$ cat src/rtl/frame_decoder.sv
// Framed byte-stream decoder: SYNC, CTRL, LEN, then LEN samples routed to a channel.
// ACK/NACK replies on the tx side, inter-byte timeout and a saturating error counter.
module frame_decoder #(
    parameter int                DATA_W    = 8,
    parameter logic [DATA_W-1:0] SYNC_WORD = 8'hFF,
    parameter int                N_CH      = 4,
    parameter int                TIMEOUT   = 1024,
    parameter logic [DATA_W-1:0] NACK_WORD = 8'h15,
    localparam int               CH_W      = (N_CH > 1) ? $clog2(N_CH) : 1,
    localparam int               TO_W      = $clog2(TIMEOUT + 1)
) (
    input  logic              clk,
    input  logic              rst,
    input  logic [DATA_W-1:0] data_rx,
    input  logic              rx,
    output logic [DATA_W-1:0] data_tx,
    output logic              tx,
    output logic [DATA_W-1:0] sample,
    output logic              new_sample,
    output logic [CH_W-1:0]   sample_ch,
    output logic              frame_done,
    output logic              frame_err,
    output logic [15:0]       err_count,
    output logic              busy
);

    localparam logic [1:0] S_IDLE = 2'd0;
    localparam logic [1:0] S_CTRL = 2'd1;
    localparam logic [1:0] S_LEN  = 2'd2;
    localparam logic [1:0] S_RECV = 2'd3;

    localparam logic [TO_W-1:0] TO_LIM = TO_W'(TIMEOUT);

    logic [1:0]        state, state_nxt;
    logic [DATA_W-1:0] ctrl_q;
    logic [DATA_W-1:0] remaining;
    logic [TO_W-1:0]   to_cnt;
    logic              hdr_ok;
    logic              timed_out;

    function automatic logic [15:0] sat_inc(input logic [15:0] v);
        return (v == 16'hFFFF) ? v : v + 16'd1;
    endfunction

    // The whole CTRL byte is range-checked so stray high bits cannot alias onto a valid channel.
    assign hdr_ok    = (data_rx != '0) && (32'(ctrl_q) < N_CH);
    assign timed_out = !rx && (to_cnt == TO_LIM);

    always_comb begin
        state_nxt = state;
        case (state)
            S_IDLE: if (rx && data_rx == SYNC_WORD) state_nxt = S_CTRL;
            S_CTRL: if (rx) state_nxt = S_LEN;
                    else if (timed_out) state_nxt = S_IDLE;
            S_LEN:  if (rx) state_nxt = hdr_ok ? S_RECV : S_IDLE;
                    else if (timed_out) state_nxt = S_IDLE;
            S_RECV: if (rx && remaining == DATA_W'(1)) state_nxt = S_IDLE;
                    else if (timed_out) state_nxt = S_IDLE;
            default: state_nxt = S_IDLE;
        endcase
    end

    always_ff @(posedge clk or negedge rst) begin
        if (!rst) begin
            state      <= S_IDLE;
            ctrl_q     <= '0;
            remaining  <= '0;
            to_cnt     <= '0;
            err_count  <= '0;
            data_tx    <= '0;
            tx         <= 1'b0;
            sample     <= '0;
            new_sample <= 1'b0;
            sample_ch  <= '0;
            frame_done <= 1'b0;
            frame_err  <= 1'b0;
            busy       <= 1'b0;
        end else begin
            state      <= state_nxt;
            busy       <= (state_nxt != S_IDLE);
            tx         <= 1'b0;
            new_sample <= 1'b0;
            frame_done <= 1'b0;
            frame_err  <= 1'b0;

            if (state == S_IDLE || rx) to_cnt <= '0;
            else if (timed_out)        to_cnt <= '0;
            else                       to_cnt <= to_cnt + 1'b1;

            if (rx) begin
                case (state)
                    S_CTRL: ctrl_q <= data_rx;
                    S_LEN: begin
                        tx <= 1'b1;
                        if (hdr_ok) begin
                            remaining <= data_rx;
                            data_tx   <= ctrl_q;
                        end else begin
                            data_tx   <= NACK_WORD;
                            frame_err <= 1'b1;
                            err_count <= sat_inc(err_count);
                        end
                    end
                    S_RECV: begin
                        new_sample <= 1'b1;
                        sample     <= data_rx;
                        sample_ch  <= ctrl_q[CH_W-1:0];
                        remaining  <= remaining - 1'b1;
                        frame_done <= (remaining == DATA_W'(1));
                    end
                    default: ;
                endcase
            end else if (timed_out && state != S_IDLE) begin
                frame_err <= 1'b1;
                err_count <= sat_inc(err_count);
            end
        end
    end

endmodule
$ cat config.mk
export PLATFORM = asap7
export DESIGN_NAME = frame_decoder
export DESIGN_NICKNAME = d
export VERILOG_FILES = /design/src/rtl/frame_decoder.sv
export SDC_FILE = /design/constraint.sdc
export NUM_CORES = 1
export LEC_CHECK = 0
export BUFFER_PORTS_ARGS = -buffer_cell BUFx2_ASAP7_75t_R
export CORE_MARGIN = 2
export CORE_UTILIZATION = 50
export CORNER = BC
export DETAILED_ROUTE_END_ITERATION = 7
export PLACE_DENSITY = 0.75
export SLEW_MARGIN = 40
export SYNTH_ARGS = -nofsm -noshare
export SYNTH_HDL_FRONTEND = slang
export SYNTH_SLANG_ARGS = --single-unit
$ cat constraint.sdc
# times in ps, capacitances in fF
create_clock -name clk -period 200 [get_ports clk]
set_input_delay 30 -clock clk [delete_from_list [all_inputs] [get_ports clk]]
set_output_delay 30 -clock clk [all_outputs]
set_load 0.5 [all_outputs]
==> Yosys cells after proc, flatten, opt, wreduce, memory -nomap -nowiden <==
Cells that the tools add are included.
{ "word_totals": {"register_bits": 68} }
{ "classes": {"add_sub_neg": 3, "order_cmp": 1, "eq_ne": 10, "n_mux": 27, "reduce_logical": 18} }
{ "ops": {"columns": ["cell", "count"], "rows": [
  ["$mux W16", 5],
  ["$mux W11", 2],
  ["$add A16 B1 Y16 const B", 1],
  ["$eq A16 B16 Y1 const B", 1],
  ["$mux W8", 2],
  ["$pmux W8 S2", 1],
  ["$mux W2", 6],
  ["$add A11 B1 Y11 const B", 1],
  ["$eq A11 B11 Y1 const B", 1],
  ["$mux W1", 10],
  ["$eq A8 B1 Y1 const B", 1],
  ["$eq A8 B8 Y1 const B", 1],
  ["$lt A8 B3 Y1 const B", 1],
  ["$pmux W2 S4", 1],
  ["$reduce_bool A2 Y1", 4],
  ["$reduce_bool A8 Y1", 1],
  ["$sub A8 B1 Y8 const B", 1],
  ["$reduce_and A2 Y1", 3],
  ["$reduce_and A3 Y1", 2],
  ["$logic_and A1 B1 Y1", 5],
  ["$eq A2 B2 Y1 const B", 2],
  ["$ne A2 B2 Y1 const B", 2],
  ["$eq A2 B1 Y1 const B", 1],
  ["$logic_not A2 Y1", 1],
  ["other kinds (3)", 3]
]} }

==> Longest topological paths before layout <==
Gate-level depths: netlist (run 1).
{ "depth": {"ltp_word": 6, "ltp_mapped": 8, "depth_no_buf": 7} }

==> Worst setup path before layout (run 1) <==
No wires, ideal clock.
{ "synth_path": {"path_type": "register -> register", "startpoint": "register to_cnt[0]", "endpoint": "register to_cnt[10]", "setup_ps": 14.8, "arrival_ps": 202.6, "setup_slack_ps": -17.4, "stages_incl_launch_ff": 7, "path_buffers": 0, "synth_period_minus_slack_ps": 217.4, "cell_sequence": "DFFASRHQNx1 OR4x1 OR3x1 OR2x2 OR4x1 XNOR2x1 AND3x2"} }
{ "synth_between": {"elab_chain_len": 4, "elab_cells_between_ends": 5, "classes_between": "1 x add/sub; 1 x eq/ne; 2 x mux; 1 x reduce/logical"} }
{ "synth_rtl": {"columns": ["element", "line_no", "text"], "rows": [
  ["start: declaration", "37", "logic [TO_W-1:0] to_cnt;"],
  ["start signal: assignment", "88", "else to_cnt <= to_cnt + 1'b1;"],
  ["branches (longest 2 deep; another with $add A11 B1 Y11)", null, null],
  ["$mux W11 (*)", "87", "else if (timed_out) to_cnt <= '0;"],
  ["$mux W11 (*)", "86", "if (state == S_IDLE || rx) to_cnt <= '0;"]
]} }
Every way passes the cells marked *.
A chain may end at the register's enable or synchronous reset.

==> Final worst setup path (run 1) <==
{ "layout_path": {"startpoint": "register to_cnt[0]", "endpoint": "register err_count[13]"} }
{ "layout_between": {"elab_chain_len": 5} }
{ "layout_rtl": {"columns": ["element", "line_no", "text"], "rows": [
  ["$eq A11 B11 Y1", "47", "assign timed_out = !rx && (to_cnt == TO_LIM);"],
  ["$logic_and A1 B1 Y1", "47", null],
  ["$logic_and A1 B1 Y1", "113", "end else if (timed_out && state != S_IDLE) begin"],
  ["$reduce_bool A2 Y1 (no source line)", null, null],
  ["$reduce_and A3 Y1 (no source line)", null, null],
  ["end signal: assignment", "101", "err_count <= sat_inc(err_count);"],
  ["end signal: assignment", "115", "err_count <= sat_inc(err_count);"],
  ["end: declaration", "23", "output logic [15:0] err_count,"]
]} }
No other way between the ends.

==> qor.yml, run 1 <==
critical_path:
  critPathKind: "flip-flop to flip-flop"
  r2r-start: "to_cnt[0]"
  cp-start-kind: "flip-flop"
  ff2ff_path_depth: 7
  reg2reg_slack_ps: -6
  r2r-end: "err_count[13]"
  required_ps: 232
  end_kind: "flip-flop"
  cp_max_fo: 6
  cp_data_arrival_time_ps: 238
clock_tree:
  path_clk_slew_ps: 24
  tritoncts: "built"
  cts_buffers: 9
  clock_sinks: 63
  worstSkewPairLatency_ps: 45
  cts_root_buf: "BUFx2"
  htree_levels: 3
  cts_buffer_depth: 2
finish:
  layout.cells.non_filler: 557
  syn2layout_area_growth_pct: 29.7
  n_antenna_cell: 0
  drive_gt1_share_pct: 34.1
  fin_nets: 493
power_and_ir_drop:
  seqPwrFrac_pct: 44.0
  comb_power_share_pct: 17.3
  p_total_uw: 952
  p_sw_uw: 284
  p_sw_share_pct: 29.8
  power_per_cell_area_nw_per_um2: 15600
  peakVddDrop_uv: 5370
  intPower_uw: 669
  power.leakage_uw: 0.0345
  clkPwrFrac_pct: 38.7
yosys:
  synth.area.top_cells: "DFFASRHQNx1 51%, AND3x1 5.0%, AO21x1 5.0%"
  synthTopCellsByCount: "63 x DFFASRHQNx1, 45 x INVx1, 27 x AND3x1, 27 x AO21x1, 17 x NOR2x1"
  ys_seq_area_share_pct: 50.8
  yosys_warnings: 1
  yosys.area.top_type_share_pct: 50.8
  ys_types: 38
  synthFlopType: "DFFASRHQNx1"
  synth_most_common_cell: "DFFASRHQNx1"
  synthCells: 318
  synth_top_cell_by_area: "DFFASRHQNx1"
  ys_ff_latch: 63
  async_reset_ff_share_pct: 100
  synth_area_per_cell_um2: 0.148
  synth_area_um2: 47.0
routing:
  routed_via_density: 6.24
  dr.pass1.iters: 3
  drc: 0
  via_count: 3478
  wirelength_um: 945
  drt_iter0_drc: 80
  antenna_left: 0
  wl_per_cell_um: 1.70
die:
  num_io_pins: 50
  fp.dieW_um: 13.7
  core_um2: 90.8
  dieArea_um2: 188
  die_y_um: 13.7
  std_cell_rows: 35
  initial_utilization_pct: 51.8
timing:
  postLayoutSetupSlackWorst_ps: -5.55
  period_share_pct: 103
  relSlewSlack_pct: 63.1
  fmax_ghz: 4.87
  rsz0062_at_grt: "true"
  fin_crit_ps: 206
  fin_hold_ws_ps: 6.53
  setup_viol: 9
  fin_skew_ps: 3.88
  hold_viol: 0
  slew_viol_final: 0
  worst_pin_slew_ps: 118
place:
  dp.cells: 525
  pre_cts_slack_ps: -12.5
  hpwl_um: 696
  io_buffers: 45
  gp_congestion: 0.583
global_routing:
  grt_max_degree: 64
  overflow: 0
  grt_use_total_pct: 6.13
  grt_pass1_wl_um: 1560
  grt_pass1_vias: 3228
status:
  violations: "negative setup slack"
  status: "finished, violations left"
flow_run:
  drv_cap: 0
worst_hold_path:
  worstHoldPathType: "input pin to async pin"
## placed cells by master (no fill, tap or decap), drive strengths merged, types with 2 or more instances in the layout
cell / instances
OR2: 5
AOI22: 5
AND4: 11
AND2: 10
OA21: 9
XNOR2: 12
BUF: 118
AO21: 28
TIELO: 4
DFFASRHQN: 63
OR5: 5
NAND2: 11
OA211: 2
OR4: 10
OAI21: 8
OA22: 2
AND3: 28
OR3: 14
AOI21: 4
NOR2: 19
INV: 49
XOR2: 2
TIEHI: 63
## metrics by stage
stage | TNS [ps] | instance area [um2] | utilization [%]
after floorplan | -101 | 49.9 | -
after global placement | -44.7 | 57.8 | 63.6
after detailed placement | -81.6 | 57.8 | 63.6
after CTS | -13.4 | 60.7 | 66.8
after global routing | -65.1 | 61.0 | 67.2
final | -32.8 | 61.0 | 67.2
## power groups by stage
stage / Sequential, uW / Clock [uW] / Combinational, uW
detailed placement: 430 / 0 / 163
floorplan: 429 / 0 / 103
global route: 422 / 386 / 176
finish: 419 / 369 / 165
CTS: 418 / 371 / 165
global placement: 429 / 0 / 161
## repair_timing
action,4_1_cts,5_1_grt
hold buffers,0,1
pin swaps,6,6
setup buffers,10,3
setup endpoints to repair,17,13
gates resized for setup,2,0
endpoints found under the hold margin,0,9
gates cloned,2,0
## area by class of cell
cell class | count | area (um2)
clock buffers | 15 | 1.68
clock inverters | 1 | 0.0729
fillers | 485 | 29.8
inverters | 48 | 2.19
multi-input cells | 190 | 19.8
flip-flops and latches | 63 | 23.9
well taps | 70 | 2.04
tie cells | 67 | 2.93
repair buffers | 103 | 8.46
## worst max path at each step
stage | startpoint | end | slack (ps)
after floorplan | to_cnt[0] | to_cnt[10] | -14
after global placement | to_cnt[2] | to_cnt[10] | -9
after detailed placement | to_cnt[2] | to_cnt[10] | -13
after CTS | to_cnt[0] | err_count[13] | -3
after global routing | err_count[1] | err_count[11] | -8
final | to_cnt[0] | err_count[13] | -6
## critical path: stages, from the launching register on
cell and delay [ps]:
DFFASRHQNx1 49, BUFx3 17, AND4x2 32, NAND3x2 10, OA22x2 27, INVx3 12, AND4x2 28, XNOR2x1 16
## metal layers
layer | part of all wire [%] | wire length [um] | GRT usage (%) | up-vias
M1 | - | - | - | 1313
M2 | 39 | 367 | 14.6 | 1899
M3 | 48 | 455 | 11.7 | 226
M4 | 10 | 95 | 1.61 | 40
M5 | 2.8 | 26 | 2.00 | 0
M6 | 0 | 0 | 0 | 0
M7 | 0 | 0 | 0 | -
## registers in the layout, indices dropped and copies added (netlist names)
name	flops
frame_err	1
to_cnt	11
new_sample	1
ctrl_q	8
tx	1
remaining	8
state	2
frame_done	1
busy	1
err_count	16
data_tx	3
sample_ch	2
sample	8
## logic make-up (layout without fill, tap and decap cells)
kind of cell	after synthesis	count (layout)	synth area share, %
AOI/OAI and AO/OA	60	61	13.4
xor gates and xnor gates	14	14	5.05
buffers and inverters	65	167	7.56
DFF	63	63	50.8
other	2	67	0.186
and+or+nand+nor	114	115	23.1
Note: power is estimated with default switching activity, not from simulation.
==> inputs of run 2 (changes only) <==
--- a/config.mk
+++ b/config.mk
@@ -5,12 +5,12 @@
 export SDC_FILE = /design/constraint.sdc
 export NUM_CORES = 1
 export LEC_CHECK = 0
-export BUFFER_PORTS_ARGS = -buffer_cell BUFx2_ASAP7_75t_R
+export BUFFER_PORTS_ARGS = -buffer_cell BUFx4_ASAP7_75t_R
 export CORE_MARGIN = 2
 export CORE_UTILIZATION = 50
 export CORNER = BC
 export DETAILED_ROUTE_END_ITERATION = 7
-export PLACE_DENSITY = 0.75
+export PLACE_DENSITY = 0.72
 export SLEW_MARGIN = 40
 export SYNTH_ARGS = -nofsm -noshare
 export SYNTH_HDL_FRONTEND = slang
==> constraint.sdc (replaced) <==
# times in ps, capacitances in fF
create_clock -name clk -period 230 [get_ports clk]
set_input_delay 34.5 -clock clk [delete_from_list [all_inputs] [get_ports clk]]
set_output_delay 34.5 -clock clk [all_outputs]
set_load 0.5 [all_outputs]
==> qor.yml, run 2 (synthesis results as in run 1) <==
routing:
  routed_via_density: 6.35  # was 6.24
  wl_per_cell_um: 1.77  # was 1.70 um
  drt_iter0_drc: 151  # was 80
  wirelength_um: 904  # was 945 um
  via_count: 3252  # was 3478
  dr.pass1.iters: 4  # was 3
  antenna_left: 0  # unchanged
  drc: 0  # unchanged
critical_path:
  cp_max_fo: 5  # was 6
  required_ps: 260  # was 232 ps
  cp_data_arrival_time_ps: 257  # was 238 ps
  end_kind: "flip-flop"  # unchanged
  critPathKind: "flip-flop to flip-flop"  # unchanged
  cp-start-kind: "flip-flop"  # unchanged
die:
  num_io_pins: 50  # unchanged
  initial_utilization_pct: 51.8  # unchanged
  dieArea_um2: 188  # unchanged
  die_y_um: 13.7  # unchanged
  core_um2: 90.8  # unchanged
  std_cell_rows: 35  # unchanged
  fp.dieW_um: 13.7  # unchanged
finish:
  fin_area_um2: 58.0  # was 61.0 um2
  drive_gt1_share_pct: 27.1  # was 34.1%
  fill_cells: 506  # was 485
  n_antenna_cell: 0  # unchanged
  ff_latch_area_um2: 23.9  # unchanged
  syn2layout_area_growth_pct: 23.3  # was 29.7%
  regMostFlops: "err_count"  # unchanged
  fin_nets: 449  # was 493
  largest_reg_flops: 16  # unchanged
  final_cell_mix: "63 x DFFASRHQNx1, 63 x TIEHIx1, 45 x INVx1, 45 x BUFx4"  # was 63 x DFFASRHQNx1, 63 x TIEHIx1, 57 x BUFx2
  multi_input_area_um2: 19.5  # was 19.8 um2
  reg_top3: "err_count: 16 flops, to_cnt: 11 flops"  # unchanged
place:
  gp_congestion: 0.538  # was 0.583
  io_buffers: 45  # unchanged
  placed_cell_area_um2: 56.2  # was 57.8 um2
  hpwl_um: 669  # was 696 um
timing:
  fmax_ghz: 4.41  # was 4.87 GHz
  fin_crit_ps: 227  # was 206 ps
  worst_pin_slew_ps: 122  # was 118 ps
  slew_viol_final: 0  # unchanged
  relSlewSlack_pct: 62.0  # was 63.1%
  period_share_pct: 98.5  # was 103%
  fin_hold_ws_ps: 4.93  # was 6.53 ps
  hold_viol: 0  # unchanged
  setup_viol: 0  # was 9
  fin_skew_ps: 4.43  # was 3.88 ps
clock_tree:
  cts_root_buf: "BUFx2"  # unchanged
  worstSkewPairLatency_ps: 45  # about the same
  cts-resized-gates: 0  # was 2
  cts_buffers: 9  # unchanged
  clock_sinks: 63  # unchanged
  post-cts-setup-buffers: 0  # was 10
  path_clk_slew_ps: 24  # about the same
  cts_buffer_depth: 2  # unchanged
  htree_levels: 3  # unchanged
  holdBufCountCts: 0  # unchanged
  tritoncts: "built"  # unchanged
global_routing:
  grt_max_degree: 64  # unchanged
  grt_pass1_vias: 3030  # was 3228
  overflow: 0  # unchanged
  grt_use_total_pct: 5.92  # was 6.13%
  grt_pass1_wl_um: 1490  # was 1560 um
power_and_ir_drop:
  power.leakage_uw: 0.0308  # was 0.0345 uW
  peakVddDrop_uv: 3990  # was 5370 uV
  power_per_cell_area_nw_per_um2: 13600  # was 15600 nW/um2
status:
  status: "finished clean"  # was finished, violations left
worst_hold_path:
  worstHoldPathType: "input pin to async pin"  # unchanged
flow_run:
  drv_cap: 0  # unchanged
## run 2: changes by cell type in the layout (fill, tap and decap cells not counted), sizes merged
cell | previous run | this run
BUF | 118 | 74
INV | 49 | 50
NOR2 | 19 | 18
OA22 | 2 | 1
## run 2: area by class of cell
type                    instances  share of cell area [%]
flip-flops and latches         63                    41.2
multi-input cells             188                    33.6
repair buffers                 61                    10.3
tie cells                      67                    5.05
inverters                      48                    3.75
well taps                      70                    3.52
clock buffers                  13                    2.26
clock inverters                 2                   0.277
## run 2: final timing paths
path	start	cells after the start	slack, ps	endpoint
worst min register to register	data_tx[0]	1	39	data_tx[0]
worst min-delay path	rst	1	5	sample[2]
worst max-delay path	to_cnt[1]	6	3	to_cnt[10]
worst max register to register	to_cnt[1]	6	3	to_cnt[10]
min in group clk	data_rx[7]	2	8	ctrl_q[7]
max in group asynchronous	rst	1	192	to_cnt[1]
## run 2: power by group
group | switching (uW) | internal (uW)
Combinational | 66.3 | 77.7
Sequential | 30.0 | 336
Clock | 148 | 130
## run 2: through the flow
step	TNS [ps]	power (uW)	utilization, %	worst slack [ps]	cells
2_1_floorplan	0	462	-	12.6	383
3_3_place_gp	0	517	61.8	10.3	493
5_1_grt	-2.09	815	63.9	-2.09	512
6_report	0	788	63.9	3.41	512
3_5_place_dp	0	519	61.8	7.03	493
4_1_cts	0	790	63.5	2.25	508
## run 2: critical path: stages, from the launching register on
cell         delay (ps)
DFFASRHQNx1          57
OR4x1                38
OR3x1                28
OR2x2                24
OR4x1                33
XNOR2x1              10
AND3x2               21
## run 2: metal layers
metal  up-vias  wire length, um  GRT usage, %  part of all wire, %
M4          48               73          1.09                  8.1
M7           -                0             0                    0
M5           2               40          2.72                  4.4
M2        1787              354          14.3                   39
M6           0                0             0                    0
M1        1222                -             -                    -
M3         193              435          10.9                   48
==> inputs of run 3 (changes only) <==
--- a/config.mk
+++ b/config.mk
@@ -5,11 +5,13 @@
 export SDC_FILE = /design/constraint.sdc
 export NUM_CORES = 1
 export LEC_CHECK = 0
+export ABC_AREA = 1
 export BUFFER_PORTS_ARGS = -buffer_cell BUFx4_ASAP7_75t_R
 export CORE_MARGIN = 2
 export CORE_UTILIZATION = 50
 export CORNER = BC
 export DETAILED_ROUTE_END_ITERATION = 7
+export GPL_TIMING_DRIVEN = 0
 export PLACE_DENSITY = 0.72
 export SLEW_MARGIN = 40
 export SYNTH_ARGS = -nofsm -noshare
==> qor.yml, run 3 <==
global_routing:
  grt_max_degree: 64  # unchanged
  overflow: 0  # unchanged
  grt_use_total_pct: 5.97  # was 5.92%
  grt_pass1_vias: 3446  # was 3030
  grt_pass1_wl_um: 1650  # was 1490 um
routing:
  drt-m2-wl_um: 398  # was 354 um
  m3_length_um: 488  # was 435 um
  routed_via_density: 5.97  # was 6.35
  antenna_left: 0  # unchanged
  wirelength_um: 998  # was 904 um
  dr.pass1.iters: 4  # unchanged
  drc: 0  # unchanged
  wl_m4_um: 68  # was 73 um
  wl_per_cell_um: 1.61  # was 1.77 um
  drt_iter0_drc: 78  # was 151
  via_count: 3695  # was 3252
clock_tree:
  worstSkewPairLatency_ps: 46  # was 45 ps
  tritoncts: "built"  # unchanged
  path_clk_slew_ps: 26  # was 24 ps
  cts_root_buf: "BUFx2"  # unchanged
  holdBufCountCts: 0  # unchanged
  cts_buffer_depth: 2  # unchanged
  htree_levels: 3  # unchanged
  clock_sinks: 63  # unchanged
  cts_buffers: 9  # unchanged
yosys:
  yosys.area.top_type_share_pct: 43.3  # was 50.8%
  synth_most_common_cell: "NAND2x1"  # was DFFASRHQNx1
  synthSimpleGateAreaFrac_pct: 31.7  # was 23.1%
  synth_area_um2: 55.2  # was 47.0 um2
  async_reset_ff_share_pct: 100  # unchanged
  synth_comb_area_leader: "simple AND/OR/NAND/NOR gates"  # unchanged
  synth.area.top_cells: "DFFASRHQNx1 43%, NAND2x1 12%, NOR2x1 8.2%"  # was DFFASRHQNx1 51%, AND3x1 5.0%, AO21x1 5.0%
  synth_area_per_cell_um2: 0.133  # was 0.148 um2
  ys_ff_latch: 63  # unchanged
  synth_top_cell_by_area: "DFFASRHQNx1"  # unchanged
  synthFlopType: "DFFASRHQNx1"  # unchanged
  synthTopCellsByCount: "75 x NAND2x1, 65 x INVx1, 63 x DFFASRHQNx1"  # was 63 x DFFASRHQNx1, 45 x INVx1, 27 x AND3x1, 27 x AO21x1, 17 x NOR2x1
  ys_types: 28  # was 38
  ys_seq_area_share_pct: 43.3  # was 50.8%
  yosys_warnings: 1  # unchanged
  synthCells: 416  # was 318
  synthXorXnorAreaFrac_pct: 4.65  # was 5.05%
  synth_adder_area_share_pct: 0  # unchanged
  synth_compound_area_share_pct: 11.9  # was 13.4%
timing:
  relSlewSlack_pct: 58.6  # was 62.0%
  worst_pin_slew_ps: 133  # was 122 ps
  fin_hold_ws_ps: -2.74  # was 4.93 ps
  fin_crit_ps: 221  # was 227 ps
  period_share_pct: 96.2  # was 98.5%
  fmax_ghz: 4.52  # was 4.41 GHz
  hold_viol: 2  # was 0
  slew_viol_final: 0  # unchanged
  rsz0062_at_grt: "false"
  fin_skew_ps: 5.06  # was 4.43 ps
  setup_viol: 0  # unchanged
die:
  initial_utilization_pct: 51.6  # was 51.8%
  core_um2: 107  # was 90.8 um2
  dieArea_um2: 210  # was 188 um2
  fp.dieW_um: 14.5  # was 13.7 um
  std_cell_rows: 38  # was 35
  die_y_um: 14.5  # was 13.7 um
  num_io_pins: 50  # unchanged
finish:
  fill_cells: 608  # was 506
  regMostFlops: "err_count"  # unchanged
  n_antenna_cell: 0  # unchanged
  final_cell_mix: "74 x NAND2x1, 65 x INVx1, 63 x DFFASRHQNx1, 63 x TIEHIx1, 50 x NOR2x1"  # was 63 x DFFASRHQNx1, 63 x TIEHIx1, 45 x INVx1, 45 x BUFx4
  ff_latch_area_um2: 23.9  # unchanged
  layout_commonest_cell: "NAND2x1"
  fin_area_um2: 66.9  # was 58.0 um2
  fin_nets: 549  # was 449
  drive_gt1_share_pct: 21.7  # was 27.1%
  syn2layout_area_growth_pct: 21.2  # was 23.3%
  largest_reg_flops: 16  # unchanged
  reg_top3: "err_count: 16 flops, to_cnt: 11 flops"  # unchanged
  multi_input_area_um2: 26.8  # was 19.5 um2
critical_path:
  crit_slowest_cell: "DFFASRHQNx1"  # unchanged
  path_cells: "NOR2x2 -> NAND2x2 -> NOR3x1 -> NAND3x1 -> NOR2x1 -> AOI21x1 -> BUFx6f -> NAND2x1 -> NAND2x1"  # was OR4x1 -> OR3x1 -> OR2x2 -> OR4x1 -> XNOR2x1 -> AND3x2
  cpMostUsedCell: "NAND2x1"  # was OR4x1
  cpPeakStageDelay_ps: 57  # about the same
  required_ps: 261  # was 260 ps
  critPathKind: "flip-flop to flip-flop"  # unchanged
  cp-start-kind: "flip-flop"  # unchanged
  cp_max_fo: 10  # was 5
  end_kind: "flip-flop"  # unchanged
  crit_buf_inv: 1  # was 0
  cp_data_arrival_time_ps: 253  # was 257 ps
  crit_family: "simple AND/OR/NAND/NOR gates"  # unchanged
power_and_ir_drop:
  power_per_cell_area_nw_per_um2: 9790  # was 13600 nW/um2
  p_total_uw: 655  # was 788 uW
  peakVddDrop_uv: 4300  # was 3990 uV
  power.leakage_uw: 0.0359  # was 0.0308 uW
place:
  placed_cell_area_um2: 64.7  # was 56.2 um2
  hpwl_um: 776  # was 669 um
  io_buffers: 44  # was 45
  gp_congestion: 0.544  # was 0.538
flow_run:
  drv_cap: 0  # unchanged
worst_hold_path:
  worstHoldPathType: "input pin to async pin"  # unchanged
status:
  status: "finished, violations left"  # was finished clean
  violations: "negative hold slack"
run 3: cell types whose count changed after synthesis, moves of 8 or more:
cell,delta
INVx1,+20
NAND2x1,+64
NAND3x1,+11
NOR2x1,+35
OA21x2,-8
OAI21x1,+15
OR3x1,-14
OR4x1,-8
XNOR2x1,-9
XOR2x2,+13
run 3: cell type report:
type | count | area share [%]
Sequential cell | 63 | 35.7
Tie cell | 67 | 4.38
Tap cell | 76 | 3.31
Inverter | 68 | 4.53
Clock inverter | 1 | 0.109
Timing Repair Buffer | 46 | 6.97
Multi-Input combinational cell | 266 | 40.1
Clock buffer | 15 | 2.57
Buffer | 17 | 2.33
run 3: worst reg2reg max path, stage delays in order, from the launching register on:
cell         delay (ps)
DFFASRHQNx1          57
NOR2x2               20
NAND2x2              18
NOR3x1               19
NAND3x1              22
NOR2x1               15
AOI21x1              16
BUFx6f               20
NAND2x1              11
NAND2x1               9
run 3: per-layer routing:
layer,track usage [%],vias to the layer above,part of all wire [%]
M5,2.08,2,4.2
M2,13.8,2023,40
M7,0,-,0
M1,-,1456,-
M6,0,2,0
M3,11.7,171,49
M4,1.59,41,6.8
run 3: worst paths after layout:
path	startpoint	to	slack (ps)	cells after the start
max	err_count[1]	err_count[10]	9	9
min	rst	sample[6]	-3	1
max reg2reg	err_count[1]	err_count[10]	9	9
min reg2reg	data_tx[0]	data_tx[0]	38	1
max in group asynchronous	rst	to_cnt[8]	191	1
min in group clk	rx	new_sample	7	2
run 3: cell families (layout without fill, tap and decap cells):
kind of cell,Yosys count,in the layout
AOI/OAI and AO/OA,64,64
DFF,63,63
other,2,67
xor gates and xnor gates,16,16
and+or+nand+nor,186,186
buffers and inverters,85,147
run 3: where the power goes:
group          total, uW  switching, uW  internal [uW]
clock                321            145            176
combinational       62.7           38.4           24.2
sequential           271           6.09            265
run 3: through the flow:
stage	worst slack (ps)	util (%)	setup TNS (ps)	cells
6_report	8.64	62.6	0	619
5_1_grt	0.869	62.6	0	619
4_1_cts	4.30	62.4	0	619
3_5_place_dp	-10.5	60.6	-95.8	601
3_3_place_gp	-6.80	60.6	-58.1	601
2_1_floorplan	10.2	-	0	481
run 3: timing repair:
item                       CTS  global route
pin swaps                    1             0
setup endpoints to repair   10             5
resized for setup            1             2
setup buffers                2             0
